## config.mk

```make
export PLATFORM = asap7
export DESIGN_NAME = conv_window_gen
export DESIGN_NICKNAME = d
export VERILOG_FILES = /design/src/rtl/cnn_pkg.sv /design/src/rtl/cnn_line_buffer.sv /design/src/rtl/conv_window_gen.sv
export SDC_FILE = /design/constraint.sdc
export NUM_CORES = 1
export LEC_CHECK = 0
export BUFFER_PORTS_ARGS = -buffer_cell BUFx2_ASAP7_75t_R
export CORE_MARGIN = 1
export CORE_UTILIZATION = 55
export CORNER = TC
export CTS_CLUSTER_DIAMETER = 8
export DETAILED_ROUTE_END_ITERATION = 8
export GPL_TIMING_DRIVEN = 0
export PLACE_DENSITY = 0.84
export SLEW_MARGIN = 20
export SYNTH_ARGS = -nofsm -noshare
export SYNTH_HDL_FRONTEND = slang
export SYNTH_HIERARCHICAL = 1
export SYNTH_MINIMUM_KEEP_SIZE = 0
export SYNTH_SLANG_ARGS = --single-unit
```

## constraint.sdc

```tcl
# times in ps, capacitances in fF
create_clock -name clk -period 620 [get_ports clk]
set_input_delay 62 -clock clk [delete_from_list [all_inputs] [get_ports clk]]
set_output_delay 62 -clock clk [all_outputs]
set_load 2 [all_outputs]
```

## src/rtl/cnn_pkg.sv

```systemverilog
// Shared definitions for the CNN front-end blocks: data width default,
// window-generator FSM states and 3x3 window index constants.
package cnn_pkg;

  localparam int DATA_W_DEF = 8;

  localparam int WIN_TL = 0;
  localparam int WIN_C  = 4;
  localparam int WIN_BR = 8;

  typedef enum logic [1:0] {
    ACCEPT = 2'd0,
    ISSUE  = 2'd1,
    WAIT   = 2'd2
  } win_state_e;

endpackage

```

## src/rtl/cnn_line_buffer.sv

```systemverilog
// Two-row line buffer sharing one column address; reads are combinational
// and a write shifts row0 into row1 at that column (read-before-write).
module cnn_line_buffer #(
  parameter int IMG_W  = 8,
  parameter int DATA_W = 8
) (
  input  logic                     clk,
  input  logic                     we_i,
  input  logic [$clog2(IMG_W)-1:0] addr_i,
  input  logic [DATA_W-1:0]        din_i,
  output logic [DATA_W-1:0]        lb0_o,
  output logic [DATA_W-1:0]        lb1_o
);

  logic [DATA_W-1:0] row0_q [IMG_W];
  logic [DATA_W-1:0] row1_q [IMG_W];

  assign lb0_o = row0_q[addr_i];
  assign lb1_o = row1_q[addr_i];

  // Contents are deliberately not reset: rows 0-1 of every frame refill them.
  always_ff @(posedge clk) begin
    if (we_i) begin
      row1_q[addr_i] <= row0_q[addr_i];
      row0_q[addr_i] <= din_i;
    end
  end

endmodule

```

## src/rtl/conv_window_gen.sv

```systemverilog
// Streaming 3x3 window generator: buffers two rows, issues each fully valid
// window to the serial conv stage and stalls the pixel stream until it is done.
module conv_window_gen
  import cnn_pkg::*;
#(
  parameter int IMG_W  = 8,
  parameter int IMG_H  = 8,
  parameter int DATA_W = DATA_W_DEF
) (
  input  logic                     clk,
  input  logic                     rst,
  input  logic [DATA_W-1:0]        pix_in,
  input  logic                     pix_valid,
  output logic                     pix_ready,
  output logic [DATA_W-1:0]        win0,
  output logic [DATA_W-1:0]        win1,
  output logic [DATA_W-1:0]        win2,
  output logic [DATA_W-1:0]        win3,
  output logic [DATA_W-1:0]        win4,
  output logic [DATA_W-1:0]        win5,
  output logic [DATA_W-1:0]        win6,
  output logic [DATA_W-1:0]        win7,
  output logic [DATA_W-1:0]        win8,
  output logic [$clog2(IMG_W)-1:0] win_x,
  output logic [$clog2(IMG_H)-1:0] win_y,
  output logic                     conv_start,
  input  logic                     conv_done,
  output logic                     frame_done
);

  localparam int XW = $clog2(IMG_W);
  localparam int YW = $clog2(IMG_H);

  win_state_e        state_q, state_d;
  logic [XW-1:0]     c_q, c_d, win_x_q, win_x_d;
  logic [YW-1:0]     r_q, r_d, win_y_q, win_y_d;
  logic              last_q, last_d;
  logic              wait_seen_q, wait_seen_d;
  logic              frame_done_q, frame_done_d;
  logic [DATA_W-1:0] win_q [9];
  logic [DATA_W-1:0] lb0_s, lb1_s;
  logic              xfer_s, win_hit_s, last_hit_s;

  assign pix_ready  = (state_q == ACCEPT) && !rst;
  assign xfer_s     = pix_valid && pix_ready;
  assign conv_start = (state_q == ISSUE);
  assign frame_done = frame_done_q;
  assign win_x      = win_x_q;
  assign win_y      = win_y_q;
  assign win_hit_s  = (r_q >= YW'(2)) && (c_q >= XW'(2));
  assign last_hit_s = (r_q == YW'(IMG_H - 1)) && (c_q == XW'(IMG_W - 1));

  assign win0 = win_q[WIN_TL];
  assign win1 = win_q[1];
  assign win2 = win_q[2];
  assign win3 = win_q[3];
  assign win4 = win_q[WIN_C];
  assign win5 = win_q[5];
  assign win6 = win_q[6];
  assign win7 = win_q[7];
  assign win8 = win_q[WIN_BR];

  cnn_line_buffer #(
    .IMG_W  (IMG_W),
    .DATA_W (DATA_W)
  ) u_lb (
    .clk    (clk),
    .we_i   (xfer_s),
    .addr_i (c_q),
    .din_i  (pix_in),
    .lb0_o  (lb0_s),
    .lb1_o  (lb1_s)
  );

  // Next-state logic: raster counters, window latch and the WAIT handshake.
  always_comb begin
    state_d      = state_q;
    c_d          = c_q;
    r_d          = r_q;
    win_x_d      = win_x_q;
    win_y_d      = win_y_q;
    last_d       = last_q;
    wait_seen_d  = (state_q == WAIT);
    frame_done_d = 1'b0;
    case (state_q)
      ACCEPT: begin
        if (xfer_s) begin
          if (c_q == XW'(IMG_W - 1)) begin
            c_d = '0;
            r_d = (r_q == YW'(IMG_H - 1)) ? '0 : r_q + YW'(1);
          end else begin
            c_d = c_q + XW'(1);
          end
          if (win_hit_s) begin
            win_x_d = c_q - XW'(2);
            win_y_d = r_q - YW'(2);
            last_d  = last_hit_s;
            state_d = ISSUE;
          end else begin
            state_d = ACCEPT;
          end
        end else begin
          state_d = ACCEPT;
        end
      end
      ISSUE: state_d = WAIT;
      WAIT: begin
        // A done seen in the first WAIT cycle belongs to the previous window.
        if (wait_seen_q && conv_done) begin
          state_d = ACCEPT;
          if (last_q) begin
            frame_done_d = 1'b1;
            r_d          = '0;
            c_d          = '0;
          end else begin
            frame_done_d = 1'b0;
          end
        end else begin
          state_d = WAIT;
        end
      end
      default: state_d = ACCEPT;
    endcase
  end

  // Control state registers.
  always_ff @(posedge clk or posedge rst) begin
    if (rst) begin
      state_q      <= ACCEPT;
      c_q          <= '0;
      r_q          <= '0;
      win_x_q      <= '0;
      win_y_q      <= '0;
      last_q       <= 1'b0;
      wait_seen_q  <= 1'b0;
      frame_done_q <= 1'b0;
    end else begin
      state_q      <= state_d;
      c_q          <= c_d;
      r_q          <= r_d;
      win_x_q      <= win_x_d;
      win_y_q      <= win_y_d;
      last_q       <= last_d;
      wait_seen_q  <= wait_seen_d;
      frame_done_q <= frame_done_d;
    end
  end

  // Window shift register: each accepted pixel pushes a new right column.
  always_ff @(posedge clk or posedge rst) begin
    if (rst) begin
      for (int k = 0; k < 9; k++) win_q[k] <= '0;
    end else if (xfer_s) begin
      win_q[0]      <= win_q[1];
      win_q[1]      <= win_q[2];
      win_q[2]      <= lb1_s;
      win_q[3]      <= win_q[4];
      win_q[4]      <= win_q[5];
      win_q[5]      <= lb0_s;
      win_q[6]      <= win_q[7];
      win_q[7]      <= win_q[WIN_BR];
      win_q[WIN_BR] <= pix_in;
    end
  end

endmodule

```

## asap7_excerpts/config.mk

```make
# Some lines of asap7/config.mk
# A value set with ?= is a default, which the design's own settings replace.
export DONT_USE_CELLS          = *x1p*_ASAP7* *xp*_ASAP7*
export DONT_USE_CELLS          += SDF* ICG*
export PLACE_DENSITY ?= 0.60
export MIN_ROUTING_LAYER       ?= M2
export MIN_CLK_ROUTING_LAYER   ?= M4
export MAX_ROUTING_LAYER       ?= M7
```

## asap7_excerpts/tech.lef

```lef
# Some lines of asap7/lef/asap7_tech_1x_201209.lef
LAYER M2
  TYPE ROUTING ;
  DIRECTION HORIZONTAL ;
  WIDTH 0.018 ;
  PITCH 0.045 0.036 ;
END M2
LAYER M3
  TYPE ROUTING ;
  DIRECTION VERTICAL ;
  PITCH 0.036 ;
  WIDTH 0.018 ;
END M3
LAYER M4
  TYPE ROUTING ;
  DIRECTION HORIZONTAL ;
  PITCH 0.048 ;
  WIDTH 0.024 ;
END M4
LAYER M5
  TYPE ROUTING ;
  DIRECTION VERTICAL ;
  PITCH 0.048 ;
  WIDTH 0.024 ;
END M5
LAYER M6
  TYPE ROUTING ;
  DIRECTION HORIZONTAL ;
  PITCH 0.064 ;
  WIDTH 0.032 ;
END M6
LAYER M7
  TYPE ROUTING ;
  DIRECTION VERTICAL ;
  PITCH 0.064 ;
  WIDTH 0.032 ;
  TYPE ROUTING ;
  DIRECTION VERTICAL ;
END M7
# Some lines of asap7/lef/asap7sc7p5t_28_R_1x_220121a.lef
SITE asap7sc7p5t
  CLASS CORE ;
  SIZE 0.054 BY 0.270 ;
END asap7sc7p5t
```

## asap7_excerpts/setRC.tcl

```tcl
# Some lines of asap7/setRC.tcl
# kohm/um and fF/um, for estimates until the routed wires are extracted.
set_layer_rc -layer M2 -resistance 4.62311E-02 -capacitance 1.84542E-01
set_layer_rc -layer M3 -resistance 3.63251E-02 -capacitance 1.53955E-01
set_layer_rc -layer M4 -resistance 2.03083E-02 -capacitance 1.89434E-01
set_layer_rc -layer M5 -resistance 1.93005E-02 -capacitance 1.71593E-01
set_layer_rc -layer M6 -resistance 1.18619E-02 -capacitance 1.76146E-01
set_layer_rc -layer M7 -resistance 1.25311E-02 -capacitance 1.47030E-01
set_wire_rc -signal -resistance 3.23151E-02 -capacitance 1.73323E-01
set_wire_rc -clock -resistance 5.13971E-02 -capacitance 1.44549E-01
```

## asap7_excerpts/cells.lib

```liberty
/* Parts of the Liberty data used for synthesis and timing (excerpt, values as in the source). It
   holds, for a selection of cell families, the type with the most instances after synthesis of the
   first run. Some cells of the worst setup path after synthesis of the first run are included. Some
   of that path's arcs have their delay table, with only the index points near the path's slews and
   loads. Of an arc's conditions, only those that set its delay on the path are kept. All files have
   the units and conditions of the first. Everything else is left out. */
/* asap7/lib/NLDM/asap7sc7p5t_INVBUF_RVT_TT_nldm_220122.lib.gz */
library (asap7sc7p5t_INVBUF_RVT_TT_nldm_211120) {
  delay_model : table_lookup;
  capacitive_load_unit (1,ff);
  leakage_power_unit : "1pW";
  time_unit : "1ps";
  voltage_unit : "1V";
  nom_temperature : 25;
  nom_voltage : 0.7;
  operating_conditions (PVT_0P7V_25C) {
    process : 1;
    temperature : 25;
    voltage : 0.7;
  }
  lu_table_template (delay_template_7x7_x1) {
    variable_1 : input_net_transition;
    variable_2 : total_output_net_capacitance;
  }
  cell (BUFx4f_ASAP7_75t_R) {
    area : 0.11664;
    pin (Y) {
      direction : output;
      function : "A";
      timing () {
        related_pin : "A";
        timing_sense : positive_unate;
        timing_type : combinational;
        cell_rise (delay_template_7x7_x1) {
          index_1 ("10, 20");
          index_2 ("5.76, 11.52");
          values ( \
            "21.4667, 27.5154", \
            "24.7324, 30.7449" \
          );
        }
      }
    }
    pin (A) {
      direction : input;
      capacitance : 1.00419;
    }
  }
  cell (INVx1_ASAP7_75t_R) {
    area : 0.04374;
    leakage_power () {
      value : 51.1588;
    }
    pin (Y) {
      direction : output;
      function : "!A";
    }
    pin (A) {
      direction : input;
      capacitance : 0.619928;
    }
  }
  cell (INVx2_ASAP7_75t_R) {
    area : 0.05832;
    pin (Y) {
      direction : output;
      function : "!A";
      timing () {
        related_pin : "A";
        timing_sense : negative_unate;
        timing_type : combinational;
        cell_fall (delay_template_7x7_x1) {
          index_1 ("10, 20");
          index_2 ("1.44, 2.88");
          values ( \
            "7.30973, 9.83937", \
            "9.59509, 12.9774" \
          );
        }
      }
    }
    pin (A) {
      direction : input;
      capacitance : 1.19281;
    }
  }
}
/* asap7/lib/NLDM/asap7sc7p5t_OA_RVT_TT_nldm_211120.lib.gz */
library (asap7sc7p5t_OA_RVT_TT_nldm_211120) {
  lu_table_template (delay_template_7x7_x1) {
    variable_1 : input_net_transition;
    variable_2 : total_output_net_capacitance;
  }
  cell (OA21x2_ASAP7_75t_R) {
    area : 0.10206;
    leakage_power () {
      value : 177.822;
    }
    pin (Y) {
      direction : output;
      function : "(A1 * B) + (A2 * B)";
      timing () {
        related_pin : "B";
        timing_sense : positive_unate;
        timing_type : combinational;
        when : "(A1 * !A2)";
        cell_rise (delay_template_7x7_x1) {
          index_1 ("10, 20");
          index_2 ("1.44, 2.88");
          values ( \
            "22.9436, 26.6196", \
            "25.2324, 28.9025" \
          );
        }
      }
    }
    pin (A1) {
      direction : input;
      capacitance : 0.554684;
    }
    pin (A2) {
      direction : input;
      capacitance : 0.584891;
    }
    pin (B) {
      direction : input;
      capacitance : 0.572654;
    }
  }
}
/* asap7/lib/NLDM/asap7sc7p5t_SEQ_RVT_TT_nldm_220123.lib */
library (asap7sc7p5t_SEQ_RVT_TT_nldm_220123) {
  lu_table_template (delay_template_7x7) {
    variable_1 : input_net_transition;
    variable_2 : total_output_net_capacitance;
  }
  cell (DFFASRHQNx1_ASAP7_75t_R) {
    area : 0.37908;
    pin (QN) {
      direction : output;
      function : "IQN";
      timing () {
        related_pin : "CLK";
        timing_sense : non_unate;
        timing_type : rising_edge;
        cell_rise (delay_template_7x7) {
          index_1 ("5, 10, 20");
          index_2 ("2.88, 5.76, 11.52");
          values ( \
            "65.0016, 79.1087, 103.387", \
            "66.7304, 80.8384, 105.117", \
            "70.0939, 84.197, 108.496" \
          );
        }
      }
    }
    pin (CLK) {
      direction : input;
      capacitance : 0.462899;
    }
    pin (D) {
      direction : input;
      capacitance : 0.561679;
    }
    pin (RESETN) {
      direction : input;
      capacitance : 0.73979;
    }
    pin (SETN) {
      direction : input;
      capacitance : 1.07945;
    }
    ff (IQN,IQNN) {
      clear : "!SETN";
      clocked_on : "CLK";
      next_state : "!D";
      preset : "!RESETN";
    }
  }
  cell (DFFHQNx1_ASAP7_75t_R) {
    area : 0.2916;
    leakage_power () {
      value : 229.737;
    }
    pin (QN) {
      direction : output;
      function : "IQN";
    }
    pin (CLK) {
      direction : input;
      capacitance : 0.474736;
    }
    pin (D) {
      direction : input;
      capacitance : 0.558822;
    }
    ff (IQN,IQNN) {
      clocked_on : "CLK";
      next_state : "!D";
    }
  }
}
/* asap7/lib/NLDM/asap7sc7p5t_SIMPLE_RVT_TT_nldm_211120.lib.gz */
library (asap7sc7p5t_SIMPLE_RVT_TT_nldm_211120) {
  lu_table_template (delay_template_7x7_x1) {
    variable_1 : input_net_transition;
    variable_2 : total_output_net_capacitance;
  }
  cell (NAND2x1_ASAP7_75t_R) {
    area : 0.08748;
    leakage_power () {
      value : 91.2355;
    }
    pin (Y) {
      direction : output;
      function : "(!A) + (!B)";
    }
    pin (A) {
      direction : input;
      capacitance : 0.990183;
    }
    pin (B) {
      direction : input;
      capacitance : 0.990331;
    }
  }
  cell (NAND2x2_ASAP7_75t_R) {
    area : 0.1458;
    pin (Y) {
      direction : output;
      function : "(!A) + (!B)";
      timing () {
        related_pin : "A";
        timing_sense : negative_unate;
        timing_type : combinational;
        cell_fall (delay_template_7x7_x1) {
          index_1 ("20, 40, 80");
          index_2 ("1.44, 2.88, 5.76");
          values ( \
            "10.524, 13.0343, 17.5274", \
            "13.0704, 16.1821, 21.4643", \
            "16.0607, 20.2998, 27.0578" \
          );
        }
      }
    }
    pin (A) {
      direction : input;
      capacitance : 1.92205;
    }
    pin (B) {
      direction : input;
      capacitance : 2.03952;
    }
  }
  cell (OR3x1_ASAP7_75t_R) {
    area : 0.08748;
    pin (Y) {
      direction : output;
      function : "(A) + (B) + (C)";
      timing () {
        related_pin : "C";
        timing_sense : positive_unate;
        timing_type : combinational;
        cell_fall (delay_template_7x7_x1) {
          index_1 ("10, 20");
          index_2 ("0.72, 1.44, 2.88");
          values ( \
            "29.074, 32.6708, 38.621", \
            "31.1625, 34.7543, 40.6799" \
          );
        }
      }
    }
    pin (A) {
      direction : input;
      capacitance : 0.591509;
    }
    pin (B) {
      direction : input;
      capacitance : 0.553062;
    }
    pin (C) {
      direction : input;
      capacitance : 0.553348;
    }
  }
}
```

* After elaboration in Yosys (flattened, before gate mapping)
Memories as Yosys holds them, arrays and structs flattened. A register that Yosys moved wholly into a read port is not among the register bits.
Cells that the tools add are included.
W data, S select, Z words.
** Word-level totals
- Memories :: 2
- Register bits after elaboration :: 81
- Output and inout bits :: 81
- Input bits :: 12
- Bits in writable memories :: 128
** Memory list
- u_lb.row0_q :: depth 8, width 8, rd ports 1, clocked after memory_dff 0, write ports 1, line cnn_line_buffer.sv:15 : logic [DATA_W-1:0] row0_q [IMG_W];
- u_lb.row1_q :: depth 8, width 8, rd ports 1, clocked after memory_dff 1, write ports 1, line cnn_line_buffer.sv:16 : logic [DATA_W-1:0] row1_q [IMG_W];
** Cells by class
- Add/sub/neg operators :: 4
- Magnitude comparators :: 2
- Reduce and logical (&&, ||, !) cells :: 11
- Multiplexer cells :: 18
- Eq/ne operators :: 8
** Operators with widths (count)
- $mux W3 :: 7
- $pmux W3 S2 :: 2
- $add A3 B1 Y3 const B :: 2
- $eq A3 B3 Y1 const B :: 2
- $ge A3 B2 Y1 const B :: 2
- $mux W1 :: 6
- $ne A2 B1 Y1 const B :: 3
- $pmux W2 S3 :: 1
- $sub A3 B2 Y3 const B :: 2
- $logic_and A1 B1 Y1 :: 5
- $reduce_and A5 Y1 :: 1
- $mux W2 :: 2
- $reduce_and A4 Y1 :: 1
- $reduce_and A3 Y1 :: 1
- $eq A2 B1 Y1 const B :: 1
- $eq A2 B2 Y1 const B :: 1
- $logic_not A2 Y1 :: 1
- $ne A2 B2 Y1 const B :: 1
- $reduce_bool A2 Y1 :: 1
- $logic_not A1 Y1 :: 1

* Depth between registers and ports, before layout
Gate-level depths: netlist of the first run.
- Depth in word-level cells :: 5
- Depth in mapped cells :: 12

* Hierarchy
The synthesis of the first run kept the hierarchy.
** By module, submodules not included
- cnn_line_buffer :: area each 86.051 sq um, instances 1, cells each 654
- conv_window_gen :: area each 57.839 sq um, instances 1, cells each 390

* Worst setup path before layout of the first run
No wires, ideal clock.
- Path type :: register to register
- From :: register state_q[1]
- To :: memory u_lb.row1_q[0][3]
- Buffers on the path :: 5
- Setup time :: 17.9 ps
- Stages on the path, launching flop included :: 13
- Path slack :: 247.9 ps
- Arrival time :: 354.2 ps
- Cells stage by stage :: DFFASRHQNx1 -> NAND2x2 -> OR3x1 -> INVx2 -> BUFx6f -> BUFx6f -> BUFx4f -> INVx2 -> OR4x1 -> BUFx3 -> BUFx3 -> NAND2x1 -> OA21x2
** Between the ends
- Longest elaborated chain between the ends :: 5
** Ends and longest elaborated chain
- from (decl) :: line conv_window_gen.sv:34 : win_state_e state_q, state_d;
- from (signal assigned) :: line conv_window_gen.sv:138 : state_q <= state_d;
- $logic_not A2 Y1 :: line conv_window_gen.sv:44 : assign pix_ready = (state_q == ACCEPT) && !rst;
- $logic_and A1 B1 Y1 :: line conv_window_gen.sv:44
- $logic_and A1 B1 Y1 :: line conv_window_gen.sv:45 : assign xfer_s = pix_valid && pix_ready;
- via xfer_s :: line conv_window_gen.sv:42 : logic xfer_s, win_hit_s, last_hit_s;
- $mux W1 :: line cnn_line_buffer.sv:23 : if (we_i) begin
- $mux W1 (not written as such) :: line cnn_line_buffer.sv:24 : row1_q[addr_i] <= row0_q[addr_i];
- to (decl) :: line cnn_line_buffer.sv:16
The timed path passes the listed nets, and every way through them passes these cells.

* Worst setup path in the final report of the first run
- From :: register state_q[1]
- To :: memory u_lb.row1_q[0][6]
The elaborated chain is that of the path after synthesis.

* Use of the excerpt's cells after synthesis of the first run
** Cells by type
- NAND2x1 :: count 177, total area 15.484 sq um
- OA21x2 :: count 168, total area 17.146 sq um
- INVx1 :: count 141, total area 6.167 sq um
- DFFHQNx1 :: count 128, total area 37.325 sq um
- DFFASRHQNx1 :: count 89, total area 33.738 sq um
- BUFx4f :: count 9, total area 1.050 sq um
- OR3x1 :: count 8, total area 0.700 sq um
- NAND2x2 :: count 3, total area 0.437 sq um
- INVx2 :: count 3, total area 0.175 sq um
- types not in the excerpt (25) :: count 318, total area 31.668 sq um
- total :: count 1044, total area 143.890 sq um

* Worst setup path after synthesis of the first run, arc by arc
No wires, ideal clock.
** Launch
- Path type :: register to register
- Launch clock arrival :: 0.0 ps
** Arcs
- DFFASRHQNx1 :: arc CLK -> QN, edge in and out rise -> rise, input slew 0.0 ps, fanout 5, load 4.42 fF, arc delay 70.8 ps
- NAND2x2 :: arc A -> Y, edge in and out rise -> fall, input slew 52.1 ps, fanout 4, load 2.58 fF, arc delay 16.7 ps
- OR3x1 :: arc C -> Y, edge in and out fall -> fall, input slew 19.2 ps, fanout 4, load 2.79 fF, arc delay 40.2 ps
- INVx2 :: arc A -> Y, edge in and out fall -> rise, input slew 25.6 ps, fanout 6, load 3.87 fF, arc delay 18.5 ps
- BUFx6f :: arc A -> Y, edge in and out rise -> rise, input slew 22.6 ps, fanout 10, load 9.77 fF, arc delay 25.7 ps
- BUFx6f :: arc A -> Y, edge in and out rise -> rise, input slew 18.8 ps, fanout 10, load 6.26 fF, arc delay 22.1 ps
- BUFx4f :: arc A -> Y, edge in and out rise -> rise, input slew 13.6 ps, fanout 10, load 6.54 fF, arc delay 23.5 ps
- INVx2 :: arc A -> Y, edge in and out rise -> fall, input slew 18.4 ps, fanout 4, load 2.27 fF, arc delay 11.1 ps
- OR4x1 :: arc D -> Y, edge in and out fall -> fall, input slew 11.9 ps, fanout 1, load 0.63 fF, arc delay 37.5 ps
- BUFx3 :: arc A -> Y, edge in and out fall -> fall, input slew 13.4 ps, fanout 6, load 5.13 fF, arc delay 24.7 ps
- BUFx3 :: arc A -> Y, edge in and out fall -> fall, input slew 16.1 ps, fanout 10, load 7.38 fF, arc delay 28.4 ps
- NAND2x1 :: arc B -> Y, edge in and out fall -> rise, input slew 21.0 ps, fanout 1, load 0.57 fF, arc delay 12.8 ps
- OA21x2 :: arc B -> Y, edge in and out rise -> rise, input slew 16.1 ps, fanout 1, load 0.56 fF, arc delay 22.1 ps
** At the end point
- Arrival time :: 354.2 ps
- Required time :: 602.1 ps
- Path slack :: 247.9 ps

==> results of run 1 <==
metal layers:
layer | vias up | track usage | wire, µm
M7 | - | 0 | 1
M6 | 4 | 0 | 0
M5 | 4 | 0.0251 | 91
M4 | 88 | 0.0250 | 369
M3 | 679 | 0.219 | 1440
M2 | 5284 | 0.261 | 1070
M1 | 3723 | - | -
cell usage after synthesis, types with 3 or more instances:
cell type / n / area, µm²
NOR2x1: 20 / 1.75
BUFx2: 29 / 2.11
OA21x2: 168 / 17.1
AOI21x1: 35 / 4.08
AO21x1: 44 / 3.85
AND3x1: 3 / 0.262
NAND2x1: 177 / 15.5
INVx2: 3 / 0.175
BUFx3: 17 / 1.49
OR2x2: 31 / 2.71
AO221x1: 8 / 1.17
OR3x1: 8 / 0.700
INVx1: 141 / 6.17
BUFx4f: 9 / 1.05
DFFHQNx1: 128 / 37.3
DFFASRHQNx1: 89 / 33.7
AND2x2: 32 / 2.80
BUFx6f: 10 / 1.46
OR4x1: 10 / 1.02
AND4x1: 24 / 2.45
OA211x2: 38 / 4.43
NAND2x2: 3 / 0.437
cell families (layout without fill, tap and decap cells):
group                  after synthesis  after routing  synth area share
other                                1             89          0.000304
buffers and inverters              210            351            0.0870
AO/OA/AOI/OAI                      300            300             0.220
flip-flops                         217            217             0.494
AND/OR/NAND/NOR                    316            316             0.199
through the flow:
step / worst slack (ps) / utilization
3_5_place_dp: 200 / 0.616
5_1_grt: 183 / 0.640
4_1_cts: 199 / 0.640
6_report: 195 / 0.640
3_3_place_gp: 202 / 0.614
2_1_floorplan: 248 / -
path summary, 6_finish.rpt:
kind / depth (start not counted) / endpoint / slack (ps)
max in group asynchronous: 6 / win3[4] / 486
max: 12 / u_lb/row1_q[0][6] / 195
min: 2 / u_lb/row0_q[3][6] / 10
max reg2reg: 12 / u_lb/row1_q[0][6] / 195
min reg2reg: 1 / u_lb/row1_q[6][5] / 53
min in group asynchronous: 4 / win8[0] / 17
area by class of cell:
class                      count  area (µm²)  share of cell area
tap                          118        3.44              0.0209
clock inverter                 2       0.117            0.000708
sequential                   217        71.1               0.431
inverter                     145        6.44              0.0391
clock buffer                  43        5.88              0.0357
buffer                        65        6.11              0.0371
multi-input combinational    616        60.3               0.366
tie                           89        3.89              0.0236
timing repair buffer          96        7.49              0.0455
repair_timing:
item                                   CTS  global route
setup endpoints to repair                0             0
gates resized for setup                  0             0
endpoints found under the hold margin   17             0
hold buffers                             2             0
flip-flops by register name, summed over array words and instances, names as in the netlist, 2 cells and up:
name and count:
win0 8, win3 8, state_q 2, u_lb/row0_q 64
win_x 3, win2 8, win_y 3, u_lb/row1_q 64
r_q 3, win7 8, win8 8, win4 8
c_q 3, win5 8, win6 8, win1 8
power breakdown:
group | total (µW) | switching (µW) | internal [µW]
combinational | 911 | 449 | 462
clock | 313 | 141 | 171
sequential | 888 | 138 | 750
total | 2110 | 729 | 1380
==> results.sh, run 1 <==
export IMPL_synth_seq_cells=217
export IMPL_reg2reg_from="state_q[1]"
export IMPL_cap_violations=0
export IMPL_cts_sinks=217
export IMPL_path_buf_inv=7
export IMPL_design_area_um2=165
export IMPL_overflow=0
export IMPL_drive_gt1_frac=0.383
export IMPL_finalSetupTns_ps=0
export IMPL_fin_skew_ps=8.75
export IMPL_wl_per_cell_um=2.14
export IMPL_die_area_um2=330
export IMPL_syn_instance_count=1044
export IMPL_placed_cell_area_um2=159
export IMPL_tightest_slew_ps=63.5
export IMPL_async_flop_share=0.410
export IMPL_end_kind="register"
export IMPL_min_from="pix_in[6]"
export IMPL_synth_avg_cell_area_um2=0.138
export IMPL_final_net_count=1267
export IMPL_vias=9782
export IMPL_hold_violations=0
export IMPL_drtIter0Drc=272
export IMPL_dpl_hpwl_um=2180
export IMPL_required_ps=699
export IMPL_cts_root_buf="BUFx4"
export IMPL_drc=0
export IMPL_hold_class="input pin to register"
export IMPL_static_leakage_power_uw=0.135
export IMPL_cts_max_level=1
export IMPL_synth_distinct_cells=34
export IMPL_ios=93
export IMPL_final_cell_mix="NAND2x1, OA21x2, INVx1"
export IMPL_irDropWorstVdd_mv=5.78
export IMPL_slowest_stage="DFFASRHQNx1"
export IMPL_period_share=0.685
export IMPL_first_global_vias=8974
export IMPL_die_h_um=18.2
export IMPL_coreArea_um2=257
export IMPL_rows=59
export IMPL_min_period_ps=425
export IMPL_cts_max_path_buffers=3
export IMPL_cp_start_kind="register"
export IMPL_startpoint="state_q[1]"
export IMPL_drt_pass1_iter_count=4
export IMPL_cts_tree="done"
export IMPL_worstSkewPairLatency_ps=97
export IMPL_cts_setup_buffers=0
export IMPL_synthFlopType="DFFHQNx1"
export IMPL_fillers=1262
export IMPL_vias_per_cell=7.03
export IMPL_ant_nets=0
export IMPL_critPathTopFamily="buffers and inverters"
export IMPL_numCtsBuffers=25
export IMPL_place_gp_congestion=0.613
export IMPL_path_cells="NAND2x2 -> OR3x1 -> INVx2 -> BUFx6f -> BUFx6f -> BUFx4f -> INVx2 -> OR4x1 -> BUFx3 -> BUFx3 -> NAND2x1 -> OA21x2"
export IMPL_grt_pass1_wl_um=4590
export IMPL_syn_cell_area_um2=144
export IMPL_wl_um=2970
export IMPL_dp_cells=1344
export IMPL_grtUsageTotal=0.108
export IMPL_outcome="finished clean"
export IMPL_ys_warn_count=33
export IMPL_n_antenna_cell=0
export IMPL_path_class="register to register"
export IMPL_grt_max_degree=39
export IMPL_slew_violations=0
export IMPL_fmax_ghz=2.35
export IMPL_cp_max_fo=10
export IMPL_p_total_uw=2110
export IMPL_synth_seq_area_share=0.494
export IMPL_cp_arrival_ps=504
export IMPL_slew_headroom=0.802
export IMPL_hold_slack_ps=10.0
export IMPL_powerDensity_nw_per_um2=12800
export IMPL_initial_core_util=0.559
export IMPL_setup_viol=0
export IMPL_cpPeakStageDelay_ps=78
export IMPL_finalNonFillerCells=1391
export IMPL_place_port_buffers=92
export IMPL_path_clk_slew_ps=16
export IMPL_die_w_um=18.2
export IMPL_mostFrequentLayoutCell="NAND2x1"
export IMPL_area_growth_pct=14.5
export IMPL_rsz0062_at_grt="no"
Power figures use the tool's default switching activity.
==> inputs of run 2 (changes only) <==
- CORE_UTILIZATION: 55 -> 54
- PLACE_DENSITY: 0.84 -> 0.86
- clock period: 620 -> 352 ps (I/O delays scaled with it)
==> run 2 against run 1 <==
  * Critical path depth decreased by 1
  * Clock power grew 88%
  * Design area up 2.3%
  * Die area grew 1.6%
  * Worst hold slack worse by 9.2 ps
  * Maximum frequency increased by 21%
  * Largest cell class unchanged
  * Largest power group unchanged
==> results.sh, run 2 (synthesis results as in run 1) <==
export IMPL_numCtsBuffers=25
export IMPL_placed_cell_area_um2=159
export IMPL_rows=60
export IMPL_vias_per_cell=7.04
export IMPL_mostFrequentLayoutCell="NAND2x1"
export IMPL_irDropWorstVdd_mv=9.74
export IMPL_die_w_um=18.3
export IMPL_wl_um=3090
export IMPL_cpPeakStageDelay_ps=68
export IMPL_cp_start_kind="register"
export IMPL_setup_viol=0
export IMPL_initial_core_util=0.546
export IMPL_outcome="finished clean"
export IMPL_period_share=0.997
export IMPL_dpl_hpwl_um=2200
export IMPL_end_kind="register"
export IMPL_drtIter0Drc=244
export IMPL_rsz0062_at_grt="yes"
export IMPL_powerDensity_nw_per_um2=22500
export IMPL_path_clk_slew_ps=17
export IMPL_path_class="register to register"
export IMPL_worstSkewPairLatency_ps=97
export IMPL_drive_gt1_frac=0.402
export IMPL_fillers=1280
export IMPL_cts_max_level=1
export IMPL_area_growth_pct=17.1
export IMPL_first_global_vias=9204
export IMPL_fin_skew_ps=8.60
export IMPL_cp_arrival_ps=431
export IMPL_min_period_ps=351
export IMPL_cts_sinks=217
export IMPL_p_total_uw=3790
export IMPL_static_leakage_power_uw=0.141
export IMPL_die_h_um=18.3
export IMPL_path_buf_inv=6
export IMPL_slew_violations=0
export IMPL_die_area_um2=336
export IMPL_vias=10020
export IMPL_top_regs="u_lb/row0_q (64), u_lb/row1_q (64)"
export IMPL_finalSetupTns_ps=0
export IMPL_overflow=0
export IMPL_critPathTopFamily="simple AND/OR/NAND/NOR gates"
export IMPL_ant_nets=0
export IMPL_coreArea_um2=263
export IMPL_cap_violations=0
export IMPL_cts_tree="done"
export IMPL_wl_per_cell_um=2.17
export IMPL_required_ps=432
export IMPL_grt_max_degree=39
export IMPL_fmax_ghz=2.85
export IMPL_grt_pass1_wl_um=4800
export IMPL_n_antenna_cell=0
export IMPL_slowest_stage="DFFASRHQNx1"
export IMPL_cp_max_fo=10
export IMPL_tightest_slew_ps=77.2
export IMPL_hold_violations=0
export IMPL_drt_pass1_iter_count=4
export IMPL_fin_util=0.640
export IMPL_final_net_count=1298
export IMPL_place_port_buffers=92
export IMPL_path_cells="NAND2x2 -> OR3x2 -> INVx2 -> BUFx6f -> BUFx12f -> BUFx12f -> INVx3 -> OR4x2 -> BUFx6f -> NAND2x1 -> OA21x2"
export IMPL_ios=93
export IMPL_cts_max_path_buffers=3
export IMPL_slew_headroom=0.759
export IMPL_final_cell_mix="NAND2x1, OA21x2, BUFx2"
export IMPL_cts_root_buf="BUFx4"
export IMPL_place_gp_congestion=0.604
export IMPL_hold_class="input pin to async pin"
export IMPL_grtUsageTotal=0.108
export IMPL_drc=0
export IMPL_design_area_um2=169
[run 2: cell types whose count changed in the layout (fill, tap and decap cells not counted), moves of 2 or more]
cell | before | now
BUFx4f | 14 | 12
BUFx2 | 132 | 148
BUFx6f | 10 | 13
BUFx8 | 23 | 29
NAND2x1 | 177 | 175
OR3x2 | 0 | 3
BUFx3 | 17 | 24
INVx3 | 3 | 5
OR3x1 | 8 | 5
NAND2x2 | 3 | 5
BUFx4 | 6 | 3
BUFx12f | 0 | 2
[run 2: timing repair]
action	4_1_cts	5_1_grt
endpoints found under the setup margin	118	79
gates resized for setup	6	3
pin swaps	1	4
setup buffers	6	5
hold endpoints to repair	97	11
hold buffers	19	4
[run 2: area by class of cell]
cell class	count	area, µm²	area share
flip-flops and latches	217	71.1	0.422
multi-input cells	616	60.5	0.359
repair buffers	128	9.99	0.0593
plain buffers	64	6.58	0.0390
inverters	145	6.46	0.0383
clock buffers	42	6.37	0.0378
tie cells	89	3.89	0.0231
well taps	120	3.50	0.0208
clock inverters	3	0.190	0.00112
[run 2: tightest hold or removal path, stage by stage]
cell and delay [ps]:
BUFx2 15, BUFx2 23, BUFx2 22, INVx3 9, BUFx16f 21
[run 2: routing by layer]
metal | global-route usage | wire (µm) | vias to the layer above
M6 | 0 | 0 | 4
M3 | 0.224 | 1530 | 664
M7 | 0 | 3 | -
M1 | - | - | 3785
M2 | 0.261 | 1110 | 5460
M4 | 0.0225 | 361 | 103
M5 | 0.0221 | 86 | 4
[run 2: per-stage QoR]
stage	std cells	hold WS, ps	setup WS [ps]
finish	1424	0.832	1.13
global route	1424	0.0578	-4.51
CTS	1416	0.242	1.43
detailed placement	1346	53.2	-49.0
global placement	1344	52.6	-46.1
floorplan	1132	43.4	-4.45
[run 2: report_power, final]
part | leakage (µW) | internal [µW] | switching, µW
logic | 0.0869 | 835 | 804
clock network | 0.00859 | 338 | 252
registers | 0.0456 | 1320 | 245
total | 0.141 | 2490 | 1300
[run 2: path summary, 6_finish.rpt]
path                            cells after the start           endpoint  slack (ps)         startpoint
worst max-delay path                               11  u_lb/row0_q[4][1]           1         state_q[1]
worst min-delay path                                5            win8[1]         0.8                rst
worst max register to register                     11  u_lb/row0_q[4][1]           1         state_q[1]
worst min register to register                      1  u_lb/row1_q[6][7]          53  u_lb/row1_q[6][7]
max in group asynchronous                           6            win0[7]         269                rst
min in group clk                                    3  u_lb/row0_q[1][7]           4          pix_in[7]
